File: src/rtl/cache_cmd_scheduler.sv
// Two-port command scheduler in front of a single-outstanding cache: arbitrates
// processor vs snoop requests, issues one cache command at a time, keeps hit/miss stats.
module cache_cmd_scheduler #(
    parameter int ADDR_W     = 32,
    parameter int CNT_W      = 32,
    parameter int STARVE_MAX = 3
) (
    input  logic              clk,
    input  logic              rst_n,
    input  logic              p_valid,
    output logic              p_ready,
    input  logic [3:0]        p_cmd,
    input  logic [ADDR_W-1:0] p_addr,
    input  logic              s_valid,
    output logic              s_ready,
    input  logic [3:0]        s_cmd,
    input  logic [ADDR_W-1:0] s_addr,
    output logic              c_valid,
    output logic [3:0]        c_cmd,
    output logic [ADDR_W-1:0] c_addr,
    input  logic              c_ready,
    input  logic              c_done,
    input  logic              c_hit,
    output logic [CNT_W-1:0]  rd_cnt,
    output logic [CNT_W-1:0]  wr_cnt,
    output logic [CNT_W-1:0]  hit_cnt,
    output logic [CNT_W-1:0]  miss_cnt,
    output logic              stat_print,
    output logic              busy
);

    localparam int SW = (STARVE_MAX < 1) ? 1 : $clog2(STARVE_MAX + 1);
    localparam logic [SW-1:0] STARVE_LIM = SW'(STARVE_MAX);
    localparam logic [CNT_W-1:0] CNT_MAX = '1;

    typedef enum logic [1:0] {
        IDLE,
        ISSUE,
        WAIT
    } state_t;

    state_t            state;
    logic [SW-1:0]     starve_cnt;
    logic              starved;
    logic              grant_p;
    logic              grant_s;
    logic              accept;
    logic [3:0]        req_cmd;
    logic [ADDR_W-1:0] req_addr;
    logic              done_rd;
    logic              done_wr;

    // Snoop normally wins; once the processor has waited STARVE_MAX grants it goes first.
    // Readies are gated by rst_n so nothing looks accepted while reset is held.
    always_comb begin
        starved  = p_valid && (starve_cnt == STARVE_LIM);
        grant_s  = rst_n && (state == IDLE) && s_valid && !starved;
        grant_p  = rst_n && (state == IDLE) && p_valid && !grant_s;
        accept   = grant_s || grant_p;
        req_cmd  = grant_s ? s_cmd : p_cmd;
        req_addr = grant_s ? s_addr : p_addr;
    end

    assign p_ready = grant_p;
    assign s_ready = grant_s;
    assign busy    = (state != IDLE);

    assign done_rd = (c_cmd == 4'd0) || (c_cmd == 4'd2);
    assign done_wr = (c_cmd == 4'd1);

    always_ff @(posedge clk or negedge rst_n) begin
        if (!rst_n) begin
            state      <= IDLE;
            starve_cnt <= '0;
            c_valid    <= 1'b0;
            c_cmd      <= '0;
            c_addr     <= '0;
            rd_cnt     <= '0;
            wr_cnt     <= '0;
            hit_cnt    <= '0;
            miss_cnt   <= '0;
            stat_print <= 1'b0;
        end else begin
            stat_print <= 1'b0;

            if (grant_s && p_valid) begin
                if (starve_cnt != STARVE_LIM) begin
                    starve_cnt <= starve_cnt + 1'b1;
                end
            end else if (grant_p) begin
                starve_cnt <= '0;
            end

            case (state)
                IDLE: begin
                    if (accept) begin
                        if (!req_cmd[3]) begin
                            c_cmd   <= req_cmd;
                            c_addr  <= req_addr;
                            c_valid <= 1'b1;
                            state   <= ISSUE;
                        end else if (req_cmd == 4'd8) begin
                            rd_cnt   <= '0;
                            wr_cnt   <= '0;
                            hit_cnt  <= '0;
                            miss_cnt <= '0;
                        end else if (req_cmd == 4'd9) begin
                            stat_print <= 1'b1;
                        end
                    end
                end
                ISSUE: begin
                    if (c_ready) begin
                        c_valid <= 1'b0;
                        state   <= WAIT;
                    end
                end
                WAIT: begin
                    // Only reads and writes feed the statistics; other commands just retire.
                    if (c_done) begin
                        state <= IDLE;
                        if (done_rd && rd_cnt != CNT_MAX) begin
                            rd_cnt <= rd_cnt + 1'b1;
                        end
                        if (done_wr && wr_cnt != CNT_MAX) begin
                            wr_cnt <= wr_cnt + 1'b1;
                        end
                        if (done_rd || done_wr) begin
                            if (c_hit) begin
                                if (hit_cnt != CNT_MAX) begin
                                    hit_cnt <= hit_cnt + 1'b1;
                                end
                            end else if (miss_cnt != CNT_MAX) begin
                                miss_cnt <= miss_cnt + 1'b1;
                            end
                        end
                    end
                end
                default: begin
                    state <= IDLE;
                end
            endcase
        end
    end

endmodule

File: config.mk
export PLATFORM = asap7
export DESIGN_NAME = cache_cmd_scheduler
export DESIGN_NICKNAME = d
export VERILOG_FILES = /design/src/rtl/cache_cmd_scheduler.sv
export SDC_FILE = /design/constraint.sdc
export NUM_CORES = 1
export LEC_CHECK = 0
export BUFFER_PORTS_ARGS = -buffer_cell BUFx2_ASAP7_75t_R
export CAP_MARGIN = 5
export CORE_MARGIN = 1
export CORE_UTILIZATION = 35
export CORNER = TC
export CTS_BUF_LIST = BUFx8_ASAP7_75t_R
export CTS_CLUSTER_DIAMETER = 50
export CTS_CLUSTER_SIZE = 12
export DETAILED_ROUTE_END_ITERATION = 7
export GPL_ROUTABILITY_DRIVEN = 0
export HOLD_SLACK_MARGIN = 3.0
export PLACE_DENSITY = 0.63
export SETUP_SLACK_MARGIN = 5.0
export SYNTH_ARGS = -nofsm -noshare
export SYNTH_HDL_FRONTEND = slang
export SYNTH_SLANG_ARGS = --single-unit
File: constraint.sdc
# times in ps, capacitances in fF
create_clock -name clk -period 915 [get_ports clk]
set_input_delay 137.25 -clock clk [delete_from_list [all_inputs] [get_ports clk]]
set_output_delay 137.25 -clock clk [all_outputs]
set_load 2 [all_outputs]
File: asap7_excerpts/config.mk
# Some lines of asap7/config.mk
# A value set with ?= is a default, which the design's own settings replace.
export DONT_USE_CELLS          = *x1p*_ASAP7* *xp*_ASAP7*
export DONT_USE_CELLS          += SDF* ICG*
export MIN_ROUTING_LAYER       ?= M2
export MIN_CLK_ROUTING_LAYER   ?= M4
export MAX_ROUTING_LAYER       ?= M7
File: asap7_excerpts/tech.lef
# Some lines of asap7/lef/asap7_tech_1x_201209.lef
LAYER M1
  TYPE ROUTING ;
  DIRECTION VERTICAL ;
  PITCH 0.036 ;
  WIDTH 0.018 ;
END M1
LAYER M2
  TYPE ROUTING ;
  DIRECTION HORIZONTAL ;
  WIDTH 0.018 ;
  PITCH 0.045 0.036 ;
END M2
LAYER M3
  TYPE ROUTING ;
  DIRECTION VERTICAL ;
  PITCH 0.036 ;
  WIDTH 0.018 ;
END M3
LAYER M4
  TYPE ROUTING ;
  DIRECTION HORIZONTAL ;
  PITCH 0.048 ;
  WIDTH 0.024 ;
END M4
LAYER M5
  TYPE ROUTING ;
  DIRECTION VERTICAL ;
  PITCH 0.048 ;
  WIDTH 0.024 ;
END M5
LAYER M6
  TYPE ROUTING ;
  DIRECTION HORIZONTAL ;
  PITCH 0.064 ;
  WIDTH 0.032 ;
END M6
LAYER M7
  TYPE ROUTING ;
  DIRECTION VERTICAL ;
  PITCH 0.064 ;
  WIDTH 0.032 ;
  TYPE ROUTING ;
  DIRECTION VERTICAL ;
END M7
# Some lines of asap7/lef/asap7sc7p5t_28_R_1x_220121a.lef
SITE asap7sc7p5t
  CLASS CORE ;
  SIZE 0.054 BY 0.270 ;
END asap7sc7p5t
File: asap7_excerpts/setRC.tcl
# Some lines of asap7/setRC.tcl
# kohm/um and fF/um, for estimates until the routed wires are extracted.
set_layer_rc -layer M2 -resistance 4.62311E-02 -capacitance 1.84542E-01
set_layer_rc -layer M3 -resistance 3.63251E-02 -capacitance 1.53955E-01
set_layer_rc -layer M4 -resistance 2.03083E-02 -capacitance 1.89434E-01
set_layer_rc -layer M5 -resistance 1.93005E-02 -capacitance 1.71593E-01
set_layer_rc -layer M6 -resistance 1.18619E-02 -capacitance 1.76146E-01
set_layer_rc -layer M7 -resistance 1.25311E-02 -capacitance 1.47030E-01
set_wire_rc -signal -resistance 3.23151E-02 -capacitance 1.73323E-01
set_wire_rc -clock -resistance 5.13971E-02 -capacitance 1.44549E-01
File: asap7_excerpts/cells.lib
/* An excerpt, not the whole library; the values are those that the flow read. It holds, for a
   selection of cell families, the type with the most total area after synthesis of the first run.
   Some cells of the worst setup path after synthesis of the first run are included. Some of that
   path's arcs have their delay table, in full. Of an arc's conditions, only those that set its
   delay on the path are kept. All files have the units and conditions of the first. Other cells,
   attributes and tables are omitted. */
/* asap7/lib/NLDM/asap7sc7p5t_AO_RVT_TT_nldm_211120.lib.gz */
library (asap7sc7p5t_AO_RVT_TT_nldm_211120) {
  delay_model : table_lookup;
  capacitive_load_unit (1,ff);
  leakage_power_unit : "1pW";
  time_unit : "1ps";
  voltage_unit : "1V";
  nom_temperature : 25;
  nom_voltage : 0.7;
  operating_conditions (PVT_0P7V_25C) {
    process : 1;
    temperature : 25;
    voltage : 0.7;
  }
  lu_table_template (delay_template_7x7_x1) {
    variable_1 : input_net_transition;
    variable_2 : total_output_net_capacitance;
  }
  cell (AO21x1_ASAP7_75t_R) {
    area : 0.08748;
    leakage_power () {
      value : 121.333;
    }
    pin (Y) {
      direction : output;
      function : "(A1 * A2) + (B)";
    }
    pin (A1) {
      direction : input;
      capacitance : 0.556025;
    }
    pin (A2) {
      direction : input;
      capacitance : 0.57002;
    }
    pin (B) {
      direction : input;
      capacitance : 0.570737;
    }
  }
  cell (AOI22x1_ASAP7_75t_R) {
    area : 0.1458;
    pin (Y) {
      direction : output;
      function : "(!A1 * !B1) + (!A1 * !B2) + (!A2 * !B1) + (!A2 * !B2)";
      timing () {
        related_pin : "A1";
        timing_sense : negative_unate;
        timing_type : combinational;
        when : "(A2 * !B1 * B2)";
        cell_rise (delay_template_7x7_x1) {
          index_1 ("5, 10, 20, 40, 80, 160, 320");
          index_2 ("0.72, 1.44, 2.88, 5.76, 11.52, 23.04, 46.08");
          values ( \
            "11.9119, 14.7944, 20.4675, 31.5517, 53.8371, 98.3511, 187.298", \
            "13.4671, 16.2795, 21.9678, 33.1668, 55.4268, 99.8617, 188.826", \
            "16.7676, 19.6, 25.3211, 36.3943, 58.5969, 103.19, 192.053", \
            "21.9126, 25.5721, 31.938, 43.2274, 65.4232, 109.912, 199.118", \
            "28.8162, 33.653, 42.343, 56.1281, 79.0541, 123.412, 211.891", \
            "38.3388, 44.8957, 56.3302, 74.6588, 104.421, 150.916, 240.135", \
            "51.9331, 60.1786, 75.2712, 100.159, 138.981, 200.812, 295.481" \
          );
        }
      }
    }
    pin (A1) {
      direction : input;
      capacitance : 1.07125;
    }
    pin (A2) {
      direction : input;
      capacitance : 1.20547;
    }
    pin (B1) {
      direction : input;
      capacitance : 0.977455;
    }
    pin (B2) {
      direction : input;
      capacitance : 1.12135;
    }
  }
}
/* asap7/lib/NLDM/asap7sc7p5t_INVBUF_RVT_TT_nldm_220122.lib.gz */
library (asap7sc7p5t_INVBUF_RVT_TT_nldm_211120) {
  lu_table_template (delay_template_7x7_x1) {
    variable_1 : input_net_transition;
    variable_2 : total_output_net_capacitance;
  }
  cell (INVx1_ASAP7_75t_R) {
    area : 0.04374;
    leakage_power () {
      value : 51.1588;
    }
    pin (Y) {
      direction : output;
      function : "!A";
    }
    pin (A) {
      direction : input;
      capacitance : 0.619928;
    }
  }
  cell (INVx2_ASAP7_75t_R) {
    area : 0.05832;
    pin (Y) {
      direction : output;
      function : "!A";
      timing () {
        related_pin : "A";
        timing_sense : negative_unate;
        timing_type : combinational;
        cell_rise (delay_template_7x7_x1) {
          index_1 ("5, 10, 20, 40, 80, 160, 320");
          index_2 ("1.44, 2.88, 5.76, 11.52, 23.04, 46.08, 92.16");
          values ( \
            "6.49347, 9.41474, 15.2047, 26.5584, 49.3146, 94.8683, 185.85", \
            "8.27935, 11.1874, 16.9408, 28.3718, 51.0889, 96.5722, 187.521", \
            "11.0707, 14.8192, 20.7805, 32.1129, 54.7735, 100.292, 191.147", \
            "14.8689, 20.0835, 27.8112, 39.6002, 62.1793, 107.58, 198.812", \
            "20.0249, 27.2426, 38.1003, 53.869, 77.4781, 122.866, 213.88", \
            "27.0267, 36.9854, 52.263, 74.0819, 105.708, 153.744, 243.782", \
            "36.7686, 50.5268, 71.2707, 101.886, 145.512, 209.626, 305.512" \
          );
        }
      }
    }
    pin (A) {
      direction : input;
      capacitance : 1.19281;
    }
  }
}
/* asap7/lib/NLDM/asap7sc7p5t_SEQ_RVT_TT_nldm_220123.lib */
library (asap7sc7p5t_SEQ_RVT_TT_nldm_220123) {
  cell (DFFASRHQNx1_ASAP7_75t_R) {
    area : 0.37908;
    leakage_power () {
      value : 288.555;
    }
    pin (QN) {
      direction : output;
      function : "IQN";
    }
    pin (CLK) {
      direction : input;
      capacitance : 0.462899;
    }
    pin (D) {
      direction : input;
      capacitance : 0.561679;
    }
    pin (RESETN) {
      direction : input;
      capacitance : 0.73979;
    }
    pin (SETN) {
      direction : input;
      capacitance : 1.07945;
    }
    ff (IQN,IQNN) {
      clear : "!SETN";
      clocked_on : "CLK";
      next_state : "!D";
      preset : "!RESETN";
    }
  }
}
/* asap7/lib/NLDM/asap7sc7p5t_SIMPLE_RVT_TT_nldm_211120.lib.gz */
library (asap7sc7p5t_SIMPLE_RVT_TT_nldm_211120) {
  cell (AND2x2_ASAP7_75t_R) {
    area : 0.08748;
    leakage_power () {
      value : 149.786;
    }
    pin (Y) {
      direction : output;
      function : "(A * B)";
    }
    pin (A) {
      direction : input;
      capacitance : 0.483326;
    }
    pin (B) {
      direction : input;
      capacitance : 0.526322;
    }
  }
}
# [Yosys cells after proc, flatten, opt, wreduce, memory -nomap -nowiden]
# Index checks and enable logic that the tools add are counted.
[word_totals] regBits=169 latchBits=0 ramBits=0 mem_bits_ro=0 out_inout_bits=169 wordCells=108 mem_count=0
[classes] add_sub_neg=5 multipliers=0 div_mod_pow=0 n_lt_le_gt_ge=0 eq_ne=26 shifts=0 muxes=38 bitwise_logic=1 n_reduce_logical=28
[ops] op="$mux W32" count=16
[ops] op="$pmux W32 S2" count=4
[ops] op="$add A32 B1 Y32 const B" count=4
[ops] op="$ne A32 B32 Y1 const B" count=4
[ops] op="$ne A2 B2 Y1 const B" count=13
[ops] op="$reduce_and A8 Y1" count=2
[ops] op="$mux W2" count=7
[ops] op="$reduce_and A6 Y1" count=2
[ops] op="$logic_and A1 B1 Y1" count=9
[ops] op="$eq A4 B4 Y1 const B" count=2
[ops] op="$mux W1" count=8
[ops] op="$reduce_and A4 Y1" count=2
[ops] op="$reduce_bool A2 Y1" count=4
[ops] op="$pmux W2 S3" count=1
[ops] op="$eq A2 B2 Y1 const B" count=2
[ops] op="$logic_not A4 Y1" count=1
[ops] op="$mux W4" count=1
[ops] op="$ne A2 B1 Y1 const B" count=2
[ops] op="$eq A3 B1 Y1 const B" count=1
[ops] op="$eq A3 B2 Y1 const B" count=1
[ops] op="$logic_or A1 B1 Y1" count=3
[ops] op="$reduce_and A3 Y1" count=1
[ops] op="$add A2 B1 Y2 const B" count=1
[ops] op="$eq A2 B1 Y1 const B" count=1
[ops] op="5 further kinds" count=6

# [Longest topological paths before layout]
# Gate-level depths: netlist of the first run.
[depth] word_depth=11 ltp_mapped=11 mapped_depth_nobuf=7

# [Worst setup path after synthesis of the first run]
# Ideal clock, no wire load.
[synth_timing] path_kind="input to register" from="input port s_valid" to="register hit_cnt[11]" arrival_time_ps=384.3 t_required_ps=886.4 setup_slack_ps=502.1 stages=10 path_buffers=3 path_cell_list="AND4x1 > OAI21x1 > INVx2 > NOR2x1 > OA33x2 > BUFx3 > AND3x1 > BUFx2 > BUFx3 > AOI22x1"
[synth_between] elab_chain_cells=7
[synth_rtl] element="start: declaration" line_no="14" text="input logic s_valid,"
[synth_rtl] element="$logic_and A1 B1 Y1 (*) (2 in a row)" line_no="57" text="grant_s = rst_n && (state == IDLE) && s_valid && !starved;"
[synth_rtl] element="parallel branches: the longest is 4 deep, another holds $mux W4"
[synth_rtl] element="$reduce_and A8 Y1 (no source line) (*)"
[synth_rtl] element="end signal: assignment" line_no="131" text="hit_cnt <= hit_cnt + 1'b1;"
[synth_rtl] element="end: declaration" line_no="26" text="output logic [CNT_W-1:0] hit_cnt,"
# Mark *: on every way between the ends.
# A chain may end at the register's enable or synchronous reset.

# [Worst setup path in the final report of the first run]
[layout_timing] from="input port rst_n" to="register rd_cnt[25]"
[layout_between] elab_chain_cells=8
[layout_rtl] element="start: declaration" line_no="9" text="input logic rst_n,"
[layout_rtl] element="$logic_and A1 B1 Y1 (*)" line_no="57, 58"
[layout_rtl] element="parallel branches: the longest is 6 deep, another holds $mux W4"
[layout_rtl] element="$reduce_and A6 Y1 (no source line) (*)"
[layout_rtl] element="end signal: assignment" line_no="123" text="rd_cnt <= rd_cnt + 1'b1;"
[layout_rtl] element="end: declaration" line_no="24" text="output logic [CNT_W-1:0] rd_cnt,"
# Marks and branches as above.

# [The excerpt's cells in the synthesized netlist of the first run]
[synth_cell_usage] cell="DFFASRHQNx1" count=169 total_area_um2=64.065
[synth_cell_usage] cell="AND2x2" count=99 total_area_um2=8.661
[synth_cell_usage] cell="INVx1" count=188 total_area_um2=8.223
[synth_cell_usage] cell="AO21x1" count=90 total_area_um2=7.873
[synth_cell_usage] cell="AOI22x1" count=29 total_area_um2=4.228
[synth_cell_usage] cell="INVx2" count=1 total_area_um2=0.058
[synth_cell_usage] cell="types not in the excerpt (31)" count=615 total_area_um2=63.000
[synth_cell_usage] cell="total" count=1191 total_area_um2=156.108

# [Cell delays on the worst setup path before layout of the first run]
# Ideal clock, no wire load.
[synth_launch] path_kind="input to register" port_arrival_ps=137.2
[synth_arcs] cell="AND4x1" arc="D->Y" edge_in_out="rise->rise" input_transition_ps=0.0 output_load_fF=1.25 arc_delay_ps=31.7
[synth_arcs] cell="OAI21x1" arc="B->Y" edge_in_out="rise->fall" input_transition_ps=19.6 output_load_fF=3.56 arc_delay_ps=21.2
[synth_arcs] cell="INVx2" arc="A->Y" edge_in_out="fall->rise" input_transition_ps=28.4 output_load_fF=3.02 arc_delay_ps=17.4
[synth_arcs] cell="NOR2x1" arc="A->Y" edge_in_out="rise->fall" input_transition_ps=20.1 output_load_fF=0.54 arc_delay_ps=13.0
[synth_arcs] cell="OA33x2" arc="A3->Y" edge_in_out="fall->fall" input_transition_ps=12.1 output_load_fF=0.63 arc_delay_ps=38.9
[synth_arcs] cell="BUFx3" arc="A->Y" edge_in_out="fall->fall" input_transition_ps=14.0 output_load_fF=4.55 arc_delay_ps=24.2
[synth_arcs] cell="AND3x1" arc="B->Y" edge_in_out="fall->fall" input_transition_ps=14.9 output_load_fF=0.53 arc_delay_ps=17.3
[synth_arcs] cell="BUFx2" arc="A->Y" edge_in_out="fall->fall" input_transition_ps=7.3 output_load_fF=6.65 arc_delay_ps=29.1
[synth_arcs] cell="BUFx3" arc="A->Y" edge_in_out="fall->fall" input_transition_ps=26.5 output_load_fF=10.88 arc_delay_ps=35.9
[synth_arcs] cell="AOI22x1" arc="A1->Y" edge_in_out="fall->rise" input_transition_ps=28.8 output_load_fF=0.56 arc_delay_ps=18.3
[synth_path_end] arrival_time_ps=384.3 t_required_ps=886.4 setup_slack_ps=502.1

==> results.json, run 1 <==
{
  "status": "finished clean",
  "holdCritPathClass": "register to register",
  "cts_hold_repair.buffers": 0,
  "skew_ps": 6.27,
  "clk_pin_slew_ps": 19,
  "cts_buffer_depth": 2,
  "dr_total_vias": 12800,
  "m2_usage_pct": 20.5,
  "drt-pass1-iter-count": 4,
  "top_usage_layer": "M2",
  "rsz0062_at_grt": "no",
  "die_width_um": 23.1,
  "start_util_pct": 35.7,
  "rows": 77,
  "maxCapViolCount": 0,
  "n_antenna_cell": 0,
  "grt_pass1_wl_um": 6200,
  "core_um2": 438,
  "pwr-share-comb_pct": 42.4,
  "syn_area_um2": 156,
  "finalPower_mw": 0.859,
  "cts_tree": "built",
  "reg2reg_slack_ps": 277,
  "drt-wirelength-per-cell_um": 2.36,
  "grt_pass1_vias": 11600,
  "crit_chain": "BUFx5 -> AND4x1 -> OAI21x1 -> BUFx3 -> INVx2 -> OR2x2 -> AO32x2 -> AO21x1 -> AO221x1",
  "dpl.hpwl_um": 2960,
  "nets": 1632,
  "dieArea_um2": 534,
  "drv_slew": 0,
  "p_sw_mw": 0.362,
  "wl_m3_um": 1930,
  "required_ps": 960,
  "route.detailed.drc": 0,
  "synth_top_cell_by_area": "DFFASRHQNx1",
  "yosys_warnings": 1,
  "cts_setup_buffers": 0,
  "slowest_delay_ps": 94,
  "grt-ovfl-total": 0,
  "use_m3_pct": 17.6,
  "pwr-share-clk_pct": 18.8,
  "layout-drive-gt1-share_pct": 30.2,
  "yosysUniqueCellTypes": 37,
  "h-tree-depth": 4,
  "finalWorstPathRequiredPeriod_ps": 675,
  "ys_seq_area_share_pct": 41.0,
  "wl_m2_um": 1510,
  "clk_latency_ps": 69,
  "ant_nets": 0,
  "ys_ff_latch": 169,
  "track_usage_pct": 9.06,
  "route.m4.wl_um": 536,
  "ir_drop_v": 0.00220,
  "via_per_inst": 7.43,
  "clkSinkCount": 169,
  "p_leak_nw": 136,
  "tightest_slew_ps": 249,
  "io_buffers": 246,
  "cp.arrival_ps": 721,
  "fill_cells": 2311,
  "setup_violations": 0,
  "die_h_um": 23.1,
  "cpLargestDelayFamily": "compound AO/OA/AOI/OAI gates",
  "io_pins": 248,
  "p_sw_share_pct": 42.2,
  "areaGrowthSynthToFinish_pct": 18.5,
  "max-slew-margin-rel_pct": 22.1,
  "ys_top_cells_by_area": "DFFASRHQNx1 (41%), AND2x2 (5.5%), INVx1 (5.3%)",
  "clock-root-buffer": "BUFx8",
  "netlist_instances": 1191,
  "hold_viol": 0,
  "finalCritPeriodShare_pct": 73.8,
  "synth_top_area_share_pct": 41.0,
  "grt_max_degree": 69,
  "crit_type": "input port to register",
  "cts_resized": 0,
  "cp_slowest_cell": "AO21x1",
  "drt_iter0_markers": 400,
  "seq_power_share_pct": 38.8,
  "max_freq_ghz": 1.48,
  "timing.critical_path.buf_inv": 3,
  "start_kind": "input port",
  "crit_path_end_kind": "register",
  "totalWireLength_um": 4050,
  "power_density_nw_per_um2": 4640,
  "setup_tns_ps": 0,
  "synth.avg_cell_area_um2": 0.131,
  "grtUsagem4_pct": 4.87,
  "cp_max_fo": 52,
  "cts_buffers": 17,
  "intPower_mw": 0.497
}
## per-stage QoR
stage	setup WS (ps)	instance area (um^2)	util, %	std cells	hold slack (ps)
final	240	185	42.2	1720	57.4
after detailed placement	188	181	41.2	1688	57.1
after global placement	189	181	41.2	1688	57.4
after global routing	219	185	42.2	1720	58.6
after floorplan	502	163	-	1359	55.1
after CTS	260	185	42.2	1720	57.5
## layout make-up
class | count | area [um^2] | share of cell area, %
inverter | 189 | 8.28 | 4.48
multi-input combinational | 754 | 77.7 | 42.0
tie | 170 | 7.44 | 4.02
timing repair buffer | 252 | 18.6 | 10.0
clock inverter | 14 | 1.22 | 0.662
sequential | 169 | 64.1 | 34.6
tap | 154 | 4.49 | 2.43
clock buffer | 18 | 3.15 | 1.70
## metal layers
metal	vias to the layer above	share of wire [%]
M1	4743	-
M2	7063	37
M3	866	48
M4	112	13
M5	2	1.9
M6	0	0.025
M7	-	0
## final timing paths
kind                                 startpoint                       to  cells after the start
hold / removal              c_valid$_DFFE_PN0P_      c_valid$_DFFE_PN0P_                      1
hold reg to reg             c_valid$_DFFE_PN0P_      c_valid$_DFFE_PN0P_                      1
setup / recovery                          rst_n   rd_cnt[25]$_DFFE_PN0P_                      9
setup reg to reg           state[0]$_DFFE_PN0P_   rd_cnt[25]$_DFFE_PN0P_                      8
min in group asynchronous                 rst_n  hit_cnt[13]$_DFFE_PN0P_                      1
max in group asynchronous                 rst_n   c_addr[28]$_DFFE_PN0P_                      2
## layout by cell type (no fill, tap or decap), types with 6 or more instances in the layout
cell	instances
BUFx2	245
INVx1	189
DFFASRHQNx1	169
TIEHIx1	169
AND2x2	99
AO21x1	90
OR3x1	87
AND3x1	57
OR4x1	55
AO221x1	49
NOR2x1	46
NAND2x1	43
OA211x2	33
OR2x2	29
AOI22x1	29
OR5x1	28
OAI21x1	21
BUFx8	18
OAI22x1	14
AOI21x1	13
AND4x1	12
OA21x2	11
OA22x2	9
NOR3x1	6
AOI211x1	6
## power groups by stage
stage / combinational [mW] / sequential [mW] / clock (mW)
6_report: 0.364 / 0.333 / 0.161
5_1_grt: 0.387 / 0.339 / 0.171
4_1_cts: 0.370 / 0.333 / 0.164
3_5_place_dp: 0.369 / 0.337 / 0
3_3_place_gp: 0.367 / 0.336 / 0
2_1_floorplan: 0.268 / 0.319 / 0
## cell families (layout without fill, tap and decap cells)
logic type	count (synthesis)	after routing	share of synthesized area, %
flops	169	169	41.0
buf+inv	266	473	9.12
compound gates	286	286	22.0
simple gates	468	468	27.8
other cells	2	170	0.0560
## cell usage after synthesis (all sizes together)
cell type	n
NOR3	6
BUF	77
AOI22	29
TIELO	1
AO221	49
OR2	29
OAI21	21
AND4	12
OA22	9
DFFASRHQN	169
NAND3	1
OR3	89
AND2	99
NOR2	46
AND3	57
OA211	33
OA31	2
AND5	3
INV	189
OA21	11
AO22	1
AO21	90
AOI211	6
OAI22	14
AO31	1
TIEHI	1
OR5	28
AO211	1
AO32	5
OR4	55
NAND2	43
OA33	1
AOI21	13
## flip-flops by register name, indices dropped and copies added (netlist names)
signal,count
c_addr,32
hit_cnt,32
miss_cnt,32
rd_cnt,32
wr_cnt,32
c_cmd,3
starve_cnt,2
state,2
c_valid,1
stat_print,1
## worst register-to-register path: stages (launching register included)
cell         delay [ps]
DFFASRHQNx1         106
AND4x1               51
OAI21x1              13
BUFx3                42
INVx2               103
OR2x2                65
AO32x2               87
AO21x1               98
AO221x1              54
(Power assumes the default switching activity.)
==> run 2: changes to the inputs <==
- ABC_AREA: unset -> 1
- PLACE_DENSITY: 0.63 -> 0.64
- clock period: 915 -> 560 ps (I/O delays scaled with it)
==> run 2 against run 1 <==
Cell count grew 13%. Clock power grew 58%. Cell area increased by 10%. Combinational power increased by 27%. Die area up 10%. Worst hold slack lost 34 ps. Worst setup slack got worse by 170 ps. Critical path type is now register to register.
==> results.json, run 2 <==
{
  "cts_buffers": 17,
  "layout_commonest_cell": "OAI21x1",
  "clk_pin_slew_ps": 17,
  "drv_slew": 0,
  "core_um2": 491,
  "grt_max_degree": 86,
  "track_usage_pct": 8.71,
  "syn_area_um2": 173,
  "finalWorstPathRequiredPeriod_ps": 486,
  "dr_total_vias": 13400,
  "worstRegToRegCells": 10,
  "setup_violations": 0,
  "yosys_warnings": 1,
  "crit_path_end_kind": "register",
  "start_util_pct": 35.3,
  "totalWireLength_um": 4100,
  "die_width_um": 24.3,
  "grt_pass1_wl_um": 6540,
  "ant_nets": 0,
  "rsz0062_at_grt": "no",
  "ys_top_cells_by_area": "DFFASRHQNx1 (37%), OAI21x1 (19%), NOR2x1 (8.0%)",
  "skew_ps": 5.33,
  "maxCapViolCount": 0,
  "rows": 82,
  "holdCritPathClass": "input port to register",
  "die_h_um": 24.3,
  "clock-root-buffer": "BUFx8",
  "via_per_inst": 6.91,
  "power_density_nw_per_um2": 5190,
  "clk_latency_ps": 70,
  "nets": 1845,
  "ys_ff_latch": 169,
  "status": "finished clean",
  "start_kind": "register",
  "synth.avg_cell_area_um2": 0.125,
  "n_antenna_cell": 0,
  "synth-async-reset-ratio_pct": 100,
  "grt-ovfl-total": 0,
  "p_leak_nw": 153,
  "drt_iter0_markers": 235,
  "r2r_end": "rd_cnt[11]$_DFFE_PN0P_",
  "finalCritPeriodShare_pct": 86.7,
  "fill_cells": 2508,
  "route.detailed.drc": 0,
  "cp.arrival_ps": 532,
  "max_freq_ghz": 2.06,
  "cts_buffer_depth": 2,
  "h-tree-depth": 4,
  "cp_max_fo": 64,
  "io_buffers": 246,
  "hold_viol": 0,
  "cts_tree": "built",
  "layout-drive-gt1-share_pct": 22.3,
  "synth_top_area_share_pct": 36.9,
  "drt-wirelength-per-cell_um": 2.11,
  "max-slew-margin-rel_pct": 32.6,
  "required_ps": 606,
  "dieArea_um2": 588,
  "netlist_instances": 1384,
  "crit_end": "rd_cnt[11]$_DFFE_PN0P_",
  "tightest_slew_ps": 216,
  "synthTopCellsByCount": "OAI21x1 (280), INVx1 (203), DFFASRHQNx1 (169)",
  "synth_most_common_cell": "OAI21x1",
  "place_ws_ps": 61.3,
  "final_cell_mix": "OAI21x1 (280), BUFx2 (245), INVx1 (203)",
  "ir_drop_v": 0.00195,
  "cts_setup_buffers": 0,
  "worst_slack_ps": 74.3,
  "crit_type": "register to register",
  "areaGrowthSynthToFinish_pct": 17.3,
  "timing.rr.start": "state[1]$_DFFE_PN0P_",
  "clkSinkCount": 169,
  "cts_hold_repair.buffers": 0,
  "cts_resized": 0,
  "synth_top_cell_by_area": "DFFASRHQNx1",
  "grt_pass1_vias": 12600,
  "setup_tns_ps": 0,
  "ys.flop_type": "DFFASRHQNx1",
  "io_pins": 248,
  "startpoint": "state[1]$_DFFE_PN0P_",
  "yosysUniqueCellTypes": 33,
  "ys_seq_area_share_pct": 36.9,
  "dpl.hpwl_um": 2940,
  "reg2reg_slack_ps": 74,
  "drt-pass1-iter-count": 4
}
run 2: cell count changes after synthesis, sizes merged, moves of 29 or more:
cell	before	now
OA211	33	0
OAI21	21	280
AO221	49	0
NAND2	43	100
NOR2	46	163
OR4	55	2
AOI22	29	0
AO21	90	121
run 2: cell families (layout without fill, tap and decap cells):
logic type | Yosys count | after routing | synth area share (%)
flops | 169 | 169 | 36.9
other cells | 2 | 170 | 0.0504
compound gates | 422 | 422 | 26.3
simple gates | 509 | 509 | 27.5
xor+xnor | 3 | 3 | 0.277
buf+inv | 279 | 502 | 8.95
run 2: critical path: stages (launching register included):
cell and delay (ps):
DFFASRHQNx1 76, AND3x1 73, INVx1 52, OAI21x1 25, NAND2x1 19, NAND2x1 19, OAI21x1 23, NAND2x2 27
BUFx6f 54, OAI21x1 28, OAI21x1 13
run 2: metrics by stage:
stage | area [um^2] | power [mW] | util (%) | hold WS (ps) | cells
final | 203 | 1.06 | 41.4 | 23.6 | 1939
after global placement | 199 | 0.810 | 40.6 | 70.5 | 1911
after detailed placement | 199 | 0.812 | 40.6 | 70.7 | 1911
after global routing | 203 | 1.10 | 41.4 | 16.9 | 1939
after floorplan | 181 | 0.718 | - | 62.8 | 1552
after CTS | 203 | 1.07 | 41.4 | 19.6 | 1939
run 2: worst min-delay path by stage:
stage                        startpoint                     to  slack [ps]  cells after the start
floorplan                         rst_n  c_addr[0]$_DFFE_PN0P_          63                      0
global placement    c_valid$_DFFE_PN0P_    c_valid$_DFFE_PN0P_          71                      2
detailed placement  c_valid$_DFFE_PN0P_    c_valid$_DFFE_PN0P_          71                      2
CTS                              c_done   state[1]$_DFFE_PN0P_          20                      2
global route                     c_done   state[1]$_DFFE_PN0P_          17                      2
finish                           c_done   state[1]$_DFFE_PN0P_          24                      2
run 2: power breakdown:
| group | internal (mW) | switching [mW] |
|---|---|---|
| logic | 0.163 | 0.302 |
| clock network | 0.120 | 0.133 |
| registers | 0.298 | 0.0401 |
run 2: layer usage:
| layer | GRT usage (%) | up-vias | routed length (um) |
|---|---|---|---|
| M4 | 4.35 | 128 | 441 |
| M1 | - | 5088 | - |
| M3 | 16.7 | 702 | 1950 |
| M7 | 0 | - | 0 |
| M2 | 19.4 | 7477 | 1590 |
| M6 | 0 | 0 | 0 |
| M5 | 2.42 | 0 | 122 |
run 2: layout make-up:
type	instances	area, um^2	share of cell area, %
tie	170	7.44	3.66
timing repair buffer	268	20.3	9.96
multi-input combinational	934	93.7	46.1
tap	164	4.78	2.35
sequential	169	64.1	31.5
inverter	206	9.11	4.48
clock inverter	9	0.656	0.323
clock buffer	19	3.32	1.63
==> run 3: changes to the inputs <==
- CELL_PAD_IN_SITES_DETAIL_PLACEMENT: unset -> 0
- CELL_PAD_IN_SITES_GLOBAL_PLACEMENT: unset -> 1
- CTS_CLUSTER_DIAMETER: 50 -> 25
- PLACE_DENSITY: 0.64 -> 0.74
- clock period: 560 -> 520 ps (I/O delays scaled with it)
==> run 3 against run 2 <==
Count of clock-buffer cells in the layout decreased by 1. Clock skew increased by 1.8 ps. Power increased by 7.6%. Critical path type unchanged. Largest cell class unchanged. Largest power group unchanged. Highest routed layer unchanged.
==> results.json, run 3 (same netlist as run 2, synthesis figures left out) <==
{
  "drt-pass1-iter-count": 4,
  "pwr-share-clk_pct": 23.7,
  "layout_commonest_cell": "OAI21x1",
  "cp_max_fo": 39,
  "start_util_pct": 35.3,
  "p_sw_share_pct": 45.2,
  "finalCritPeriodShare_pct": 85.0,
  "crit_type": "register to register",
  "reg2reg_slack_ps": 78,
  "clk_latency_ps": 72,
  "die_h_um": 24.3,
  "cts_tree": "built",
  "layout.cells.non_filler": 1942,
  "cpLargestDelayFamily": "simple AND/OR/NAND/NOR gates",
  "p_sw_mw": 0.513,
  "ir_drop_v": 0.00220,
  "hold_ws_ps": 20.8,
  "io_buffers": 246,
  "clock-root-buffer": "BUFx8",
  "cts_buffers": 17,
  "cts_hold_repair.buffers": 0,
  "areaGrowthSynthToFinish_pct": 17.4,
  "drv_slew": 0,
  "final_cell_mix": "OAI21x1 (280), BUFx2 (245), INVx1 (205)",
  "h-tree-depth": 4,
  "cts_setup_buffers": 0,
  "intPower_mw": 0.623,
  "route.detailed.drc": 0,
  "skew_ps": 7.17,
  "holdCritPathClass": "input port to register",
  "max_freq_ghz": 2.26,
  "crit_end": "rd_cnt[18]$_DFFE_PN0P_",
  "grt_pass1_vias": 12700,
  "placed_area_um2": 200,
  "power_density_nw_per_um2": 5580,
  "track_usage_pct": 8.73,
  "start_kind": "register",
  "fill_cells": 2657,
  "maxCapViolCount": 0,
  "hold_viol": 0,
  "setup_violations": 0,
  "clk_pin_slew_ps": 17,
  "post-route-cell-area_um2": 204,
  "setup_tns_ps": 0,
  "rsz0062_at_grt": "no",
  "via_per_inst": 6.86,
  "cts_resized": 0,
  "nets": 1846,
  "die_width_um": 24.3,
  "required_ps": 568,
  "grt-ovfl-total": 0,
  "finalWorstPathRequiredPeriod_ps": 442,
  "drt-wirelength-per-cell_um": 2.14,
  "max-slew-margin-rel_pct": 29.7,
  "holdCritStartpoint": "c_done",
  "cts_buffer_depth": 2,
  "startpoint": "state[1]$_DFFE_PN0P_",
  "crit_path_end_kind": "register",
  "placed_cells": 1912,
  "worstRegToRegCells": 11,
  "seq_power_share_pct": 32.0,
  "grt_max_degree": 93,
  "core_um2": 491,
  "worstSetupPathDepth": 11,
  "dpl.hpwl_um": 2970,
  "finalPower_mw": 1.14,
  "r2r_end": "rd_cnt[18]$_DFFE_PN0P_",
  "drt_iter0_markers": 294,
  "timing.rr.start": "state[1]$_DFFE_PN0P_",
  "cp.arrival_ps": 489,
  "slowest_delay_ps": 72,
  "pwr-share-comb_pct": 44.4,
  "n_antenna_cell": 0,
  "clkSinkCount": 169,
  "ant_nets": 0,
  "tightest_slew_ps": 225,
  "dr_total_vias": 13300,
  "layout-drive-gt1-share_pct": 22.3,
  "totalWireLength_um": 4160,
  "grt_pass1_wl_um": 6560,
  "io_pins": 248,
  "timing.critical_path.buf_inv": 3,
  "status": "finished clean",
  "crit_chain": "AND3x1 -> BUFx3 -> NAND3x1 -> NAND2x1 -> NAND2x1 -> OAI21x1 -> NAND2x2 -> NOR2x2 -> INVx2 -> BUFx6f -> OAI21x1",
  "dieArea_um2": 588,
  "cp_slowest_cell": "DFFASRHQNx1",
  "p_leak_nw": 154,
  "rows": 82
}
==> run 3: changes by cell type in the layout (fill, tap and decap cells not counted), moves of 2 or more <==
cell / change
INVx2: +2
BUFx6f: +2
INVx1: +2
INVx4: -2
BUFx3: -2
==> run 3: how the worst min path moves through the flow <==
stage	endpoint	depth (start not counted)
after floorplan	c_addr[0]$_DFFE_PN0P_	0
after global placement	c_valid$_DFFE_PN0P_	2
after detailed placement	c_valid$_DFFE_PN0P_	2
after CTS	state[1]$_DFFE_PN0P_	2
after global routing	state[1]$_DFFE_PN0P_	2
final	state[1]$_DFFE_PN0P_	2
==> run 3: worst register-to-register path, stage delays in order, from the launching register on <==
cell	delay, ps
DFFASRHQNx1	72
AND3x1	56
BUFx3	65
NAND3x1	22
NAND2x1	21
NAND2x1	12
OAI21x1	30
NAND2x2	29
NOR2x2	26
INVx2	24
BUFx6f	36
OAI21x1	31
==> run 3: metrics by stage <==
stage | worst slack [ps] | utilization (%)
2_1_floorplan | 150 | -
3_3_place_gp | 59.3 | 40.6
3_5_place_dp | 53.4 | 40.6
4_1_cts | 81.3 | 41.4
5_1_grt | 63.0 | 41.4
6_report | 78.2 | 41.4
==> run 3: power groups by stage <==
stage / clock network (mW) / registers [mW] / logic [mW]
2_1_floorplan: 0 / 0.364 / 0.409
3_3_place_gp: 0 / 0.369 / 0.507
3_5_place_dp: 0 / 0.370 / 0.508
4_1_cts: 0.276 / 0.364 / 0.509
5_1_grt: 0.288 / 0.367 / 0.533
6_report: 0.269 / 0.363 / 0.504
==> run 3: final cells by class <==
cell class                      count  area (um^2)  area share (%)
Clock buffer                       18         3.15            1.55
Clock inverter                     12        0.758           0.372
Inverter                          206         9.11            4.48
Multi-Input combinational cell    934         93.7            46.0
Sequential cell                   169         64.1            31.5
Tap cell                          164         4.78            2.35
Tie cell                          170         7.44            3.65
Timing Repair Buffer              269         20.6            10.1
==> run 3: routing by layer <==
metal / part of all wire [%] / wire length, um / GRT usage (%) / vias up
M1: - / - / - / 5092
M2: 38 / 1580 / 18.8 / 7439
M3: 48 / 1980 / 17.1 / 678
M4: 12 / 490 / 5.15 / 120
M5: 2.6 / 107 / 1.90 / 0
M6: 0 / 0 / 0 / 0
M7: 0 / 0 / 0 / -
